[src/rtl/checker_arbiter.sv]
// Purpose: shares one cpu_checker between NUM_REQ character sources, one whole
//          message ('^'..'#') at a time, and returns the checker result tagged with the source id.
// Latency: accepted char -> o_chk_char 1 cycle; '#' accept -> o_res_valid RESULT_LAT+2 cycles.
// Backpressure: o_req_ready is combinational; only the granted source is ever accepted, and a
//               bubble or overlong message aborts it.
// Ports:
//   i_clk, i_rst_n                   clock / async active-low reset
//   i_req_valid/i_req_char/o_req_ready  per-source character stream (source i = char bits [8i+7:8i])
//   i_freq                           frequency config, latched at grant
//   o_chk_char, o_chk_freq           registered drive into the shared checker
//   i_chk_format_type, i_chk_error_code  checker result inputs
//   o_res_valid/_src/_format/_error/_abort  one-cycle tagged result
//   o_busy                           arbiter is not idle
module checker_arbiter #(
  parameter int NUM_REQ    = 2,
  parameter int SRC_W      = 3,
  parameter int MAX_LEN    = 64,
  parameter int RESULT_LAT = 1
) (
  input  logic                 i_clk,
  input  logic                 i_rst_n,
  input  logic [NUM_REQ-1:0]   i_req_valid,
  input  logic [8*NUM_REQ-1:0] i_req_char,
  output logic [NUM_REQ-1:0]   o_req_ready,
  input  logic [15:0]          i_freq,
  output logic [7:0]           o_chk_char,
  output logic [15:0]          o_chk_freq,
  input  logic [1:0]           i_chk_format_type,
  input  logic [3:0]           i_chk_error_code,
  output logic                 o_res_valid,
  output logic [SRC_W-1:0]     o_res_src,
  output logic [1:0]           o_res_format,
  output logic [3:0]           o_res_error,
  output logic                 o_res_abort,
  output logic                 o_busy
);

  localparam int LEN_W = $clog2(MAX_LEN + 1);
  localparam int CNT_W = (RESULT_LAT < 1) ? 1 : $clog2(RESULT_LAT + 1);
  localparam logic [7:0] CARET = 8'h5E;
  localparam logic [7:0] HASH  = 8'h23;

  typedef enum logic [1:0] {S_IDLE, S_STREAM, S_WAIT_RES, S_ABORT} state_t;

  state_t            r_state;
  state_t            w_state_nxt;
  logic [SRC_W-1:0]  r_rr;
  logic [SRC_W-1:0]  r_gnt;
  logic [LEN_W-1:0]  r_len;
  logic [CNT_W-1:0]  r_cnt;
  logic [7:0]        r_chk_char;
  logic [15:0]       r_chk_freq;
  logic              r_res_valid;
  logic [SRC_W-1:0]  r_res_src;
  logic [1:0]        r_res_format;
  logic [3:0]        r_res_error;
  logic              r_res_abort;

  logic [NUM_REQ-1:0] w_elig;
  logic               w_any;
  logic [SRC_W-1:0]   w_win;
  logic               w_g_vld;
  logic [7:0]         w_g_char;
  logic               w_room;
  logic               w_accept;

  // A source may only open a message with '^'.
  always_comb begin
    w_elig = '0;
    for (int i = 0; i < NUM_REQ; i++) begin
      w_elig[i] = i_req_valid[i] && (i_req_char[8*i +: 8] == CARET);
    end
  end

  // Round-robin search starting at r_rr; the outer loop sets priority order.
  always_comb begin
    w_any = 1'b0;
    w_win = '0;
    for (int k = 0; k < NUM_REQ; k++) begin
      for (int i = 0; i < NUM_REQ; i++) begin
        if (!w_any && w_elig[i] && (i == ((int'(r_rr) + k) % NUM_REQ))) begin
          w_any = 1'b1;
          w_win = SRC_W'(i);
        end
      end
    end
  end

  // Mux out the granted source's stream.
  always_comb begin
    w_g_vld  = 1'b0;
    w_g_char = 8'h00;
    for (int i = 0; i < NUM_REQ; i++) begin
      if (r_gnt == SRC_W'(i)) begin
        w_g_vld  = i_req_valid[i];
        w_g_char = i_req_char[8*i +: 8];
      end
    end
  end

  // Once MAX_LEN chars are in without '#', nothing more is accepted.
  assign w_room   = (r_len < LEN_W'(MAX_LEN));
  assign w_accept = (r_state == S_STREAM) && w_g_vld && w_room;

  // State register
  always_ff @(posedge i_clk or negedge i_rst_n) begin
    if (!i_rst_n) r_state <= S_IDLE;
    else          r_state <= w_state_nxt;
  end

  // Next-state logic
  always_comb begin
    w_state_nxt = r_state;
    case (r_state)
      S_IDLE:     if (w_any) w_state_nxt = S_STREAM;
      S_STREAM: begin
        if (!w_room || !w_g_vld) w_state_nxt = S_ABORT;
        else if (w_g_char == HASH) w_state_nxt = S_WAIT_RES;
      end
      S_WAIT_RES: if (r_cnt == '0) w_state_nxt = S_IDLE;
      default:    w_state_nxt = S_IDLE;
    endcase
  end

  // Outputs. Ready is held low while reset is asserted so an eligible '^'
  // is not acknowledged during reset.
  always_comb begin
    o_req_ready = '0;
    if (i_rst_n) begin
      for (int i = 0; i < NUM_REQ; i++) begin
        if (r_state == S_IDLE)
          o_req_ready[i] = w_any && (w_win == SRC_W'(i));
        else if (r_state == S_STREAM)
          o_req_ready[i] = (r_gnt == SRC_W'(i)) && w_g_vld && w_room;
      end
    end
    o_busy = (r_state != S_IDLE);
  end

  // Datapath: checker drive, length/latency counters and result capture.
  always_ff @(posedge i_clk or negedge i_rst_n) begin
    if (!i_rst_n) begin
      r_rr         <= '0;
      r_gnt        <= '0;
      r_len        <= '0;
      r_cnt        <= '0;
      r_chk_char   <= 8'h00;
      r_chk_freq   <= 16'h0000;
      r_res_valid  <= 1'b0;
      r_res_src    <= '0;
      r_res_format <= 2'b00;
      r_res_error  <= 4'h0;
      r_res_abort  <= 1'b0;
    end else begin
      r_res_valid <= 1'b0;
      case (r_state)
        S_IDLE: begin
          if (w_any) begin
            r_chk_char <= CARET;
            r_chk_freq <= i_freq;
            r_len      <= LEN_W'(1);
            r_gnt      <= w_win;
            r_rr       <= (w_win == SRC_W'(NUM_REQ - 1)) ? '0 : w_win + SRC_W'(1);
          end else begin
            r_chk_char <= 8'h00;
          end
        end
        S_STREAM: begin
          if (w_accept) begin
            r_chk_char <= w_g_char;
            r_len      <= r_len + LEN_W'(1);
            if (w_g_char == HASH) r_cnt <= CNT_W'(RESULT_LAT);
          end else begin
            // Bubble or length overrun: never forward a gap inside a message.
            r_chk_char <= 8'h00;
          end
        end
        S_WAIT_RES: begin
          r_chk_char <= 8'h00;
          if (r_cnt == '0) begin
            r_res_valid  <= 1'b1;
            r_res_src    <= r_gnt;
            r_res_format <= i_chk_format_type;
            r_res_error  <= i_chk_error_code;
            r_res_abort  <= 1'b0;
          end else begin
            r_cnt <= r_cnt - CNT_W'(1);
          end
        end
        default: begin
          r_chk_char   <= 8'h00;
          r_res_valid  <= 1'b1;
          r_res_src    <= r_gnt;
          r_res_format <= 2'b00;
          r_res_error  <= 4'h0;
          r_res_abort  <= 1'b1;
        end
      endcase
    end
  end

  assign o_chk_char   = r_chk_char;
  assign o_chk_freq   = r_chk_freq;
  assign o_res_valid  = r_res_valid;
  assign o_res_src    = r_res_src;
  assign o_res_format = r_res_format;
  assign o_res_error  = r_res_error;
  assign o_res_abort  = r_res_abort;

endmodule

[config.mk]
export PLATFORM = asap7
export DESIGN_NAME = checker_arbiter
export DESIGN_NICKNAME = d
export VERILOG_FILES = /design/src/rtl/checker_arbiter.sv
export SDC_FILE = /design/constraint.sdc
export NUM_CORES = 1
export LEC_CHECK = 0
export ABC_CLOCK_PERIOD_IN_PS = 750
export BUFFER_PORTS_ARGS = -buffer_cell BUFx2_ASAP7_75t_R
export CAP_MARGIN = 20
export CORE_MARGIN = 2
export CORE_UTILIZATION = 55
export CORNER = TC
export CTS_BUF_LIST = BUFx8_ASAP7_75t_R
export DETAILED_ROUTE_END_ITERATION = 10
export PLACE_DENSITY = 0.85
export SLEW_MARGIN = 10
export SYNTH_ARGS = -nofsm -noshare
export SYNTH_HDL_FRONTEND = slang
export SYNTH_SLANG_ARGS = --single-unit
[constraint.sdc]
# times in ps, capacitances in fF
create_clock -name i_clk -period 750 [get_ports i_clk]
set_clock_uncertainty 15 [all_clocks]
set_input_delay 112.5 -clock i_clk [delete_from_list [all_inputs] [get_ports i_clk]]
set_output_delay 112.5 -clock i_clk [all_outputs]
set_load 2 [all_outputs]
==> summary.md, run 1 <==
| Metric | Value |
|---|---|
| Residual DRC | `0` |
| Worst skew pair latency | `48 ps` |
| CTS sink cnt | `45` |
| First-pass GRT wire length | `1160 um` |
| DR WL M3 | `344 um` |
| Number of global-route vias before repair | `2373` |
| Gr ovfl total | `0` |
| Via density per instance | `6.04` |
| Total routed wirelength | `732 um` |
| Final net count | `409` |
| Worst-path cell with the longest stage delay | `DFFASRHQNx1` |
| Flop and latch count out of synthesis | `45` |
| Layout area overhead | `27.0%` |
| Die area | `141 um2` |
| PostCTS Resize Cnt | `0` |
| Initial Utilization | `57.9%` |
| Internal power | `138 uW` |
| Final setup vio count | `0` |
| Fraction of layout cells with a size suffix above 1 | `39.8%` |
| Clock share of power | `21.0%` |
| Setup slack after layout | `311 ps` |
| CP Data Required Time | `623 ps` |
| Pwr Density | `5000 mW/mm2` |
| Post-route ant nets | `0` |
| Synth warnings | `1` |
| Critical path type | `flip-flop to output port` |
| Yosys cell types | `27` |
| Clk buf depth | `2` |
| Post-synthesis sequential area ratio | `49.8%` |
| Diode count | `0` |
| Max Slew Vio Count | `0` |
| Syn Area/Cell | `0.137 um2` |
| Site Rows | `28` |
| WL M4 | `88 um` |
| Top_reg_cell synth | `DFFASRHQNx1` |
| Largest net degree at the start of global routing | `49` |
| Switching part of the total power | `36.5%` |
| CP max stage delay | `98 ps` |
| Worst R2R Start | `r_gnt[0]` |
| CTS root buf | `BUFx8` |
| HP Start | `o_chk_freq[0]` |
| Die W | `11.9 um` |
| Comb power frac | `38.8%` |
| Crit start category | `flip-flop` |
| IO buf count | `77` |
| Flop2flop setup slack | `424 ps` |
| Hold EP | `o_chk_freq[0]` |
| Status | `completed` |
| Final worst path period need | `439 ps` |
| CP cell instances | `AND2x2, AND2x2, AO32x1, AO32x1, BUFx2` |
| # IOs | `80` |
| Crit path max fanout | `13` |
| Setup_tns | `0 ps` |
| Max Cap Violations | `0` |
| Core Area | `59.2 um2` |
| Fraction of registers with async set/reset | `100%` |
| Routed M2 length | `253 um` |
| Reg-to-reg critical path endpoint | `r_cnt` |
| Pre-CTS setup slack | `323 ps` |
| Hpwl dp | `592 um` |
| Final worst-path cycle share | `58.6%` |
| Placer congestion estimate | `0.574` |
| Postcts setup bufs | `0` |
| Final Hold Fails | `0` |
| Pre-antenna DRT Iters | `2` |
| Slew @ Worst Pin | `208 ps` |
| Routed wire per std cell | `1.73 um` |
| Total Routing Usage GR | `6.40%` |
| Register share of total power | `40.2%` |
| R2R cell count | `5` |
| Max Freq | `2280 MHz` |
| Number of buffers created by CTS | `5` |
| Pleak | `32.4 nW` |
| Worst min path class | `flip-flop to flip-flop` |
| CTS tree | `built` |
| Post-CTS Hold Fix Bufs | `0` |
| Worst IR Drop VDD | `1380 uV` |
| Clock-pin slew on the worst setup and hold paths | `17 ps` |
| CTS H-Tree Depth | `2` |
| RSZ-0062 raised after global routing | `no` |
| Chip height | `11.9 um` |
| Cells after synthesis | `250` |
| CP Data Arrival Time | `312 ps` |
| DR vias | `2556` |
| Slew headroom | `35.1%` |
| Top layer in use | `M5` |
| Hold path cells | `2` |
| P_sw | `79.4 uW` |
| Critical Path End Type | `output port` |
| Synthesized area | `34.3 um2` |
| Initial DRC Count | `68` |
-- flip-flops by register name, summed over array words and instances (netlist names) --
signal and flops:
r_cnt 1, o_chk_freq 16, o_res_valid 1, r_state 2
r_gnt 1, o_res_src 1, o_chk_char 8, o_res_abort 1
r_rr 1, o_res_error 4, o_res_format 2, r_len 7
-- worst max-delay path by stage --
stage | from | endpoint | slack [ps] | cells past startpoint
6_report | r_state[1] | o_req_ready[0] | 311 | 5
5_1_grt | r_state[1] | o_req_ready[0] | 302 | 5
4_1_cts | r_state[1] | o_req_ready[0] | 310 | 5
3_5_place_dp | i_req_char[13] | o_req_ready[1] | 323 | 7
3_3_place_gp | i_req_char[13] | o_req_ready[1] | 323 | 7
2_1_floorplan | i_req_char[15] | o_req_ready[1] | 369 | 5
-- stage by stage --
step | util [%] | instance area [um2] | hold WS, ps | power, mW | cells
final | 73.5 | 43.5 | 55.0 | 0.218 | 423
after global routing | 73.5 | 43.5 | 57.8 | 0.227 | 423
after CTS | 73.5 | 43.5 | 54.9 | 0.219 | 423
after detailed placement | 71.8 | 42.5 | 54.9 | 0.174 | 416
after global placement | 71.8 | 42.5 | 54.7 | 0.172 | 416
after floorplan | - | 36.2 | 53.7 | 0.149 | 295
-- kinds of logic (layout without fill, tap and decap cells) --
| kind of cell | count (synthesis) | count (layout) | share of synthesized area [%] |
|---|---|---|---|
| other | 2 | 47 | 0.255 |
| AOI/OAI and AO/OA | 62 | 62 | 18.9 |
| and+or+nand+nor | 76 | 76 | 21.5 |
| buffers and inverters | 65 | 137 | 9.62 |
| DFF | 45 | 45 | 49.8 |
-- worst max-delay path: cells and delay by family, from the launching register on --
kind	cells	cell delay, ps
flip-flops	1	98
AND/OR/NAND/NOR	2	72
AO/OA/AOI/OAI	2	69
buffers and inverters	1	23
-- cell usage after synthesis (2+ instances only) --
library cell	instances	share of area, %
INVx1	53	6.8
DFFASRHQNx1	45	50
AND2x2	32	8.2
AO21x1	20	5.1
AO21x2	14	4.2
AND3x1	11	2.8
BUFx2	9	1.9
OA21x2	8	2.4
AO22x1	7	2.7
OAI21x1	7	2.4
OR3x1	7	1.8
NAND2x1	5	1.3
OR2x2	5	1.3
OR5x1	5	1.7
AO32x1	4	1.4
NOR2x1	3	0.77
AND4x1	2	0.60
AND5x2	2	1.7
BUFx4f	2	0.68
OR4x1	2	0.60
-- area by class of cell --
cell class / count / area [um2]
clock buffers: 5 / 0.875
tie cells: 47 / 2.06
clock inverters: 2 / 0.131
well taps: 56 / 1.63
multi-input cells: 138 / 13.8
flip-flops and latches: 45 / 17.1
inverters: 53 / 2.32
repair buffers: 77 / 5.61
fillers: 351 / 15.7
-- per-layer routing --
metal,GRT usage [%],vias to the layer above
M7,0,-
M6,0,0
M5,2.30,0
M4,3.02,48
M3,12.6,196
M2,13.5,1314
M1,-,998
-- layout by cell type, fill, tap and decap left out, drive strengths merged, types with 2 or more instances in the layout --
master and instances:
AO21 34, OR2 5, OR3 7, TIELO 2
NAND2 5, NOR2 3, DFFASRHQN 45, INV 55
AND2 32, AO22 7, AND5 3, OA21 8
OR5 5, BUF 82, OAI21 7, AND3 11
AO32 4, AND4 2, OR4 2, TIEHI 45
-- power groups by stage --
| stage | Combinational, mW | Sequential, mW | Clock (mW) |
|---|---|---|---|
| final | 0.0844 | 0.0876 | 0.0457 |
| after global routing | 0.0900 | 0.0886 | 0.0487 |
| after CTS | 0.0853 | 0.0877 | 0.0463 |
| after detailed placement | 0.0849 | 0.0889 | 0 |
| after global placement | 0.0838 | 0.0885 | 0 |
| after floorplan | 0.0662 | 0.0832 | 0 |
Power figures use the tool's default switching activity.
==> run 2: changes to the inputs <==
--- a/config.mk
+++ b/config.mk
@@ -5,15 +5,15 @@
 export SDC_FILE = /design/constraint.sdc
 export NUM_CORES = 1
 export LEC_CHECK = 0
-export ABC_CLOCK_PERIOD_IN_PS = 750
+export ABC_CLOCK_PERIOD_IN_PS = 419
 export BUFFER_PORTS_ARGS = -buffer_cell BUFx2_ASAP7_75t_R
 export CAP_MARGIN = 20
 export CORE_MARGIN = 2
-export CORE_UTILIZATION = 55
+export CORE_UTILIZATION = 54
 export CORNER = TC
 export CTS_BUF_LIST = BUFx8_ASAP7_75t_R
 export DETAILED_ROUTE_END_ITERATION = 10
-export PLACE_DENSITY = 0.85
+export PLACE_DENSITY = 0.83
 export SLEW_MARGIN = 10
 export SYNTH_ARGS = -nofsm -noshare
 export SYNTH_HDL_FRONTEND = slang
==> constraint.sdc (replaced) <==
# times in ps, capacitances in fF
create_clock -name i_clk -period 419 [get_ports i_clk]
set_clock_uncertainty 15 [all_clocks]
set_input_delay 62.85 -clock i_clk [delete_from_list [all_inputs] [get_ports i_clk]]
set_output_delay 62.85 -clock i_clk [all_outputs]
set_load 2 [all_outputs]
==> run 2 against run 1 <==
Net effect:
- cell count increased by 1.2%
- setup slack got worse by 260 ps
- critical path depth increased by 1
- clock power increased by 94%
- non-clock buffer count increased by 4
- via count decreased by 0.12%
- cell area increased by 1.1%
- global-route usage about the same
- wire length increased by 0.82%
- count of clock-buffer cells in the layout unchanged
==> summary.md, run 2 (same netlist as run 1, synthesis figures left out) <==
| Metric | Value |
|---|---|
| Worst IR Drop VDD | `2780 uV` |
| Layout area overhead | `28.4%` |
| Crit start category | `flip-flop` |
| CP Data Required Time | `341 ps` |
| Gr ovfl total | `0` |
| CTS sink cnt | `45` |
| Die W | `12.0 um` |
| Commonest non-fill, non-tap cell in the layout | `BUFx2` |
| Number of buffers created by CTS | `5` |
| Worst skew pair latency | `49 ps` |
| Setup_tns | `0 ps` |
| Max reg flops | `16` |
| Via density per instance | `5.96` |
| Fin Hold WS | `19.2 ps` |
| Critical path type | `flip-flop to output port` |
| Final Hold Fails | `0` |
| Number of global-route vias before repair | `2435` |
| Placer congestion estimate | `0.574` |
| Pleak | `33.2 nW` |
| Fraction of layout cells with a size suffix above 1 | `40.6%` |
| Total Routing Usage GR | `6.38%` |
| RSZ-0062 raised after global routing | `no` |
| PostCTS Resize Cnt | `0` |
| Hold path cells | `2` |
| Site Rows | `28` |
| Commonest cells after routing, fill and taps aside | `77 x BUFx2, 53 x INVx1, 45 x DFFASRHQNx1, 45 x TIEHIx1, 32 x AND2x2` |
| Max Freq | `2750 MHz` |
| IO buf count | `77` |
| Chip height | `12.0 um` |
| CTS tree | `built` |
| Status | `completed` |
| CP Data Arrival Time | `286 ps` |
| Initial Utilization | `57.5%` |
| Final worst-path cycle share | `86.8%` |
| Final worst path period need | `364 ps` |
| Max Slew Vio Count | `0` |
| Setup slack after layout | `55.3 ps` |
| # IOs | `80` |
| Critical Path End Type | `output port` |
| Post-DP Area | `42.9 um2` |
| Core Area | `59.6 um2` |
| Postcts setup bufs | `0` |
| Initial DRC Count | `45` |
| Post-CTS Hold Fix Bufs | `0` |
| Slew headroom | `55.3%` |
| Die area | `143 um2` |
| Pwr Density | `9080 mW/mm2` |
| Final setup vio count | `0` |
| Clk buf depth | `2` |
| Worst min path class | `input port to flip-flop` |
| Diode count | `0` |
| Post-layout total power | `399 uW` |
| CTS H-Tree Depth | `2` |
| Routed wire per std cell | `1.72 um` |
| Largest net degree at the start of global routing | `46` |
| Slew @ Worst Pin | `143 ps` |
| Pre-antenna DRT Iters | `3` |
| Crit path max fanout | `13` |
| Max Cap Violations | `0` |
| Total routed wirelength | `738 um` |
| Fin area | `44.0 um2` |
| Residual DRC | `0` |
| CTS root buf | `BUFx8` |
| Hpwl dp | `602 um` |
| Post-route ant nets | `0` |
| Pre-CTS setup slack | `89.6 ps` |
| R2R cell count | `5` |
| First-pass GRT wire length | `1180 um` |
| Final net count | `413` |
| DR vias | `2553` |
| Clock-pin slew on the worst setup and hold paths | `16 ps` |
| Layout fillers | `365` |
[run 2: report_power, final]
group	leakage, nW	total [mW]	switching (mW)	internal [mW]
Combinational	24.7	0.160	0.0857	0.0742
Clock	1.50	0.0887	0.0444	0.0443
Sequential	6.98	0.151	0.0174	0.133
[run 2: area by class of cell]
type                            instances  area [um2]  area share (%)
Multi-Input combinational cell        138        13.8            31.4
Tap cell                               56        1.63            3.71
Clock buffer                            5       0.875            1.99
Inverter                               53        2.32            5.27
Clock inverter                          3       0.262           0.597
Tie cell                               47        2.06            4.67
Timing Repair Buffer                   81        5.96            13.6
Sequential cell                        45        17.1            38.8
[run 2: critical path, stage by stage, from the launching register on]
cell	delay, ps
DFFASRHQNx1	56
BUFx3	31
AND2x2	33
AND2x2	24
AO32x1	37
AO32x1	32
BUFx2	22
[run 2: path summary, 6_finish.rpt]
| kind | start | endpoint | slack [ps] |
|---|---|---|---|
| min reg2reg | o_res_error[0] | o_res_error[0] | 56 |
| min in group asynchronous | i_rst_n | r_len[2] | 32 |
| max | r_state[1] | o_req_ready[0] | 55 |
| max in group asynchronous | i_rst_n | o_chk_char[4] | 314 |
| max reg2reg | r_gnt[0] | r_len[5] | 122 |
| min | i_chk_format_type[1] | o_res_format[1] | 19 |
[run 2: layer usage]
metal	global-route usage [%]	routed length (um)	up-vias
M1	-	-	1007
M2	13.8	275	1335
M3	12.4	334	166
M4	2.71	82	45
M5	2.41	46	0
M6	0	0	0
M7	0	0	-
[run 2: per-stage QoR]
stage,utilization [%],cells
after global routing,73.8,428
after global placement,71.9,420
after CTS,73.8,428
after floorplan,-,295
after detailed placement,71.9,420
final,73.8,428
==> run 3: changes to the inputs <==
--- a/config.mk
+++ b/config.mk
@@ -13,7 +13,7 @@
 export CORNER = TC
 export CTS_BUF_LIST = BUFx8_ASAP7_75t_R
 export DETAILED_ROUTE_END_ITERATION = 10
-export PLACE_DENSITY = 0.83
+export PLACE_DENSITY = 0.9
 export SLEW_MARGIN = 10
 export SYNTH_ARGS = -nofsm -noshare
 export SYNTH_HDL_FRONTEND = slang
==> run 3 against run 2 <==
Net effect:
- largest cell class unchanged
- critical endpoint unchanged
- count of clock-buffer cells in the layout unchanged
- register-to-register slack worse by 24 ps
- wire length up 5.4%
- global-route usage up 0.14 points
- combinational power about the same
- first-iteration DRC count up 49%
- total power up 0.27%
- die area unchanged
==> summary.md, run 3 (same netlist as run 1, synthesis figures left out) <==
| Metric | Value |
|---|---|
| # IOs | `80` |
| Fin Hold WS | `19.4 ps` |
| Post-CTS Hold Fix Bufs | `0` |
| Max reg flops | `16` |
| Final net count | `412` |
| Final worst path period need | `357 ps` |
| Max Freq | `2800 MHz` |
| Final worst-path cycle share | `85.2%` |
| Area of the multi-input gates | `13.8 um2` |
| IO buf count | `77` |
| Commonest non-fill, non-tap cell in the layout | `BUFx2` |
| Layout area overhead | `28.1%` |
| Clk buf depth | `2` |
| Storage cell area | `17.1 um2` |
| Commonest cells after routing, fill and taps aside | `77 x BUFx2, 53 x INVx1, 45 x DFFASRHQNx1, 45 x TIEHIx1, 32 x AND2x2` |
| Total Routing Usage GR | `6.52%` |
| Layout fillers | `320` |
| DR WL M3 | `356 um` |
| Site Rows | `28` |
| Worst path bufs/invs | `1` |
| PostCTS Resize Cnt | `0` |
| Worst-path cell with the longest stage delay | `DFFASRHQNx1` |
| Postcts setup bufs | `0` |
| Total routed wirelength | `778 um` |
| Worst skew pair latency | `48 ps` |
| Crit start category | `flip-flop` |
| Via density per instance | `6.20` |
| Residual DRC | `0` |
| CP Data Required Time | `341 ps` |
| Number of global-route vias before repair | `2427` |
| Routed M2 length | `260 um` |
| RSZ-0062 raised after global routing | `no` |
| Initial DRC Count | `67` |
| Pre-antenna DRT Iters | `2` |
| CTS sink cnt | `45` |
| Critical Path End Type | `output port` |
| Max Cap Violations | `0` |
| Chip height | `12.0 um` |
| Slew @ Worst Pin | `142 ps` |
| Routed wire per std cell | `1.82 um` |
| Worst min path class | `input port to flip-flop` |
| Post-layout total power | `400 uW` |
| WL M4 | `100 um` |
| Die W | `12.0 um` |
| Worst IR Drop VDD | `3050 uV` |
| Post-DP Area | `42.8 um2` |
| Status | `completed` |
| First-pass GRT wire length | `1180 um` |
| Post-route ant nets | `0` |
| Slew headroom | `55.5%` |
| Core Area | `59.6 um2` |
| Setup_tns | `0 ps` |
| Final Hold Fails | `0` |
| Pleak | `33.0 nW` |
| DR vias | `2646` |
| Die area | `143 um2` |
| CTS H-Tree Depth | `2` |
| CP cell instances | `AND2x2, AND2x2, AO32x1, AO32x1, BUFx2` |
| Worst path top cell family by delay | `flip-flops` |
| Fraction of layout cells with a size suffix above 1 | `40.4%` |
| CTS tree | `built` |
| Diode count | `0` |
| Fin area | `43.9 um2` |
| CTS root buf | `BUFx8` |
| CP Data Arrival Time | `279 ps` |
| Max Slew Vio Count | `0` |
| Placer congestion estimate | `0.552` |
| Clock-pin slew on the worst setup and hold paths | `17 ps` |
| Hpwl dp | `635 um` |
| CP max stage delay | `77 ps` |
| Gr ovfl total | `0` |
| Crit path max fanout | `6` |
| Flop2flop setup slack | `99 ps` |
| Pwr Density | `9120 mW/mm2` |
| Initial Utilization | `57.5%` |
| Critical path type | `flip-flop to output port` |
| Final setup vio count | `0` |
| Largest net degree at the start of global routing | `46` |
| Number of buffers created by CTS | `5` |
[run 3: cell count changes in the layout (fill, tap and decap cells not counted)]
| cell | delta |
|---|---|
| BUFx3 | -1 |
| INVx2 | -1 |
| INVx3 | +2 |
| INVx4 | -1 |
[run 3: power breakdown]
group	internal, mW	switching [mW]
clock	0.0445	0.0454
sequential	0.133	0.0189
combinational	0.0736	0.0849
[run 3: worst paths after layout]
check / start / to / cells past startpoint
setup / recovery: r_state[0] / o_req_ready[0] / 5
setup reg to reg: r_gnt[0] / r_state[1] / 5
max in group asynchronous: i_rst_n / r_state[1] / 2
hold reg to reg: o_res_error[1] / o_res_error[1] / 2
min in group asynchronous: i_rst_n / o_chk_freq[4] / 2
hold / removal: i_chk_format_type[1] / o_res_format[1] / 2
[run 3: routing by layer]
| metal | global-route usage (%) | vias up | part of all wire [%] |
|---|---|---|---|
| M4 | 2.80 | 51 | 13 |
| M7 | 0 | - | 0 |
| M6 | 0 | 0 | 0 |
| M1 | - | 1005 | - |
| M3 | 12.5 | 220 | 46 |
| M2 | 13.4 | 1370 | 33 |
| M5 | 3.43 | 0 | 7.8 |
[run 3: stage by stage]
| stage | setup WS, ps | cells | util [%] |
|---|---|---|---|
| 6_report | 61.9 | 427 | 73.7 |
| 5_1_grt | 54.8 | 427 | 73.7 |
| 4_1_cts | 60.6 | 427 | 73.7 |
| 3_5_place_dp | 91.1 | 419 | 71.7 |
| 3_3_place_gp | 92.5 | 419 | 71.7 |
| 2_1_floorplan | 137 | 295 | - |
[run 3: cell type report]
| cell class | instances | share of cell area (%) |
|---|---|---|
| clock inverters | 3 | 0.598 |
| repair buffers | 80 | 13.4 |
| clock buffers | 5 | 1.99 |
| flip-flops and latches | 45 | 38.9 |
| inverters | 53 | 5.28 |
| well taps | 56 | 3.72 |
| multi-input cells | 138 | 31.5 |
| tie cells | 47 | 4.68 |
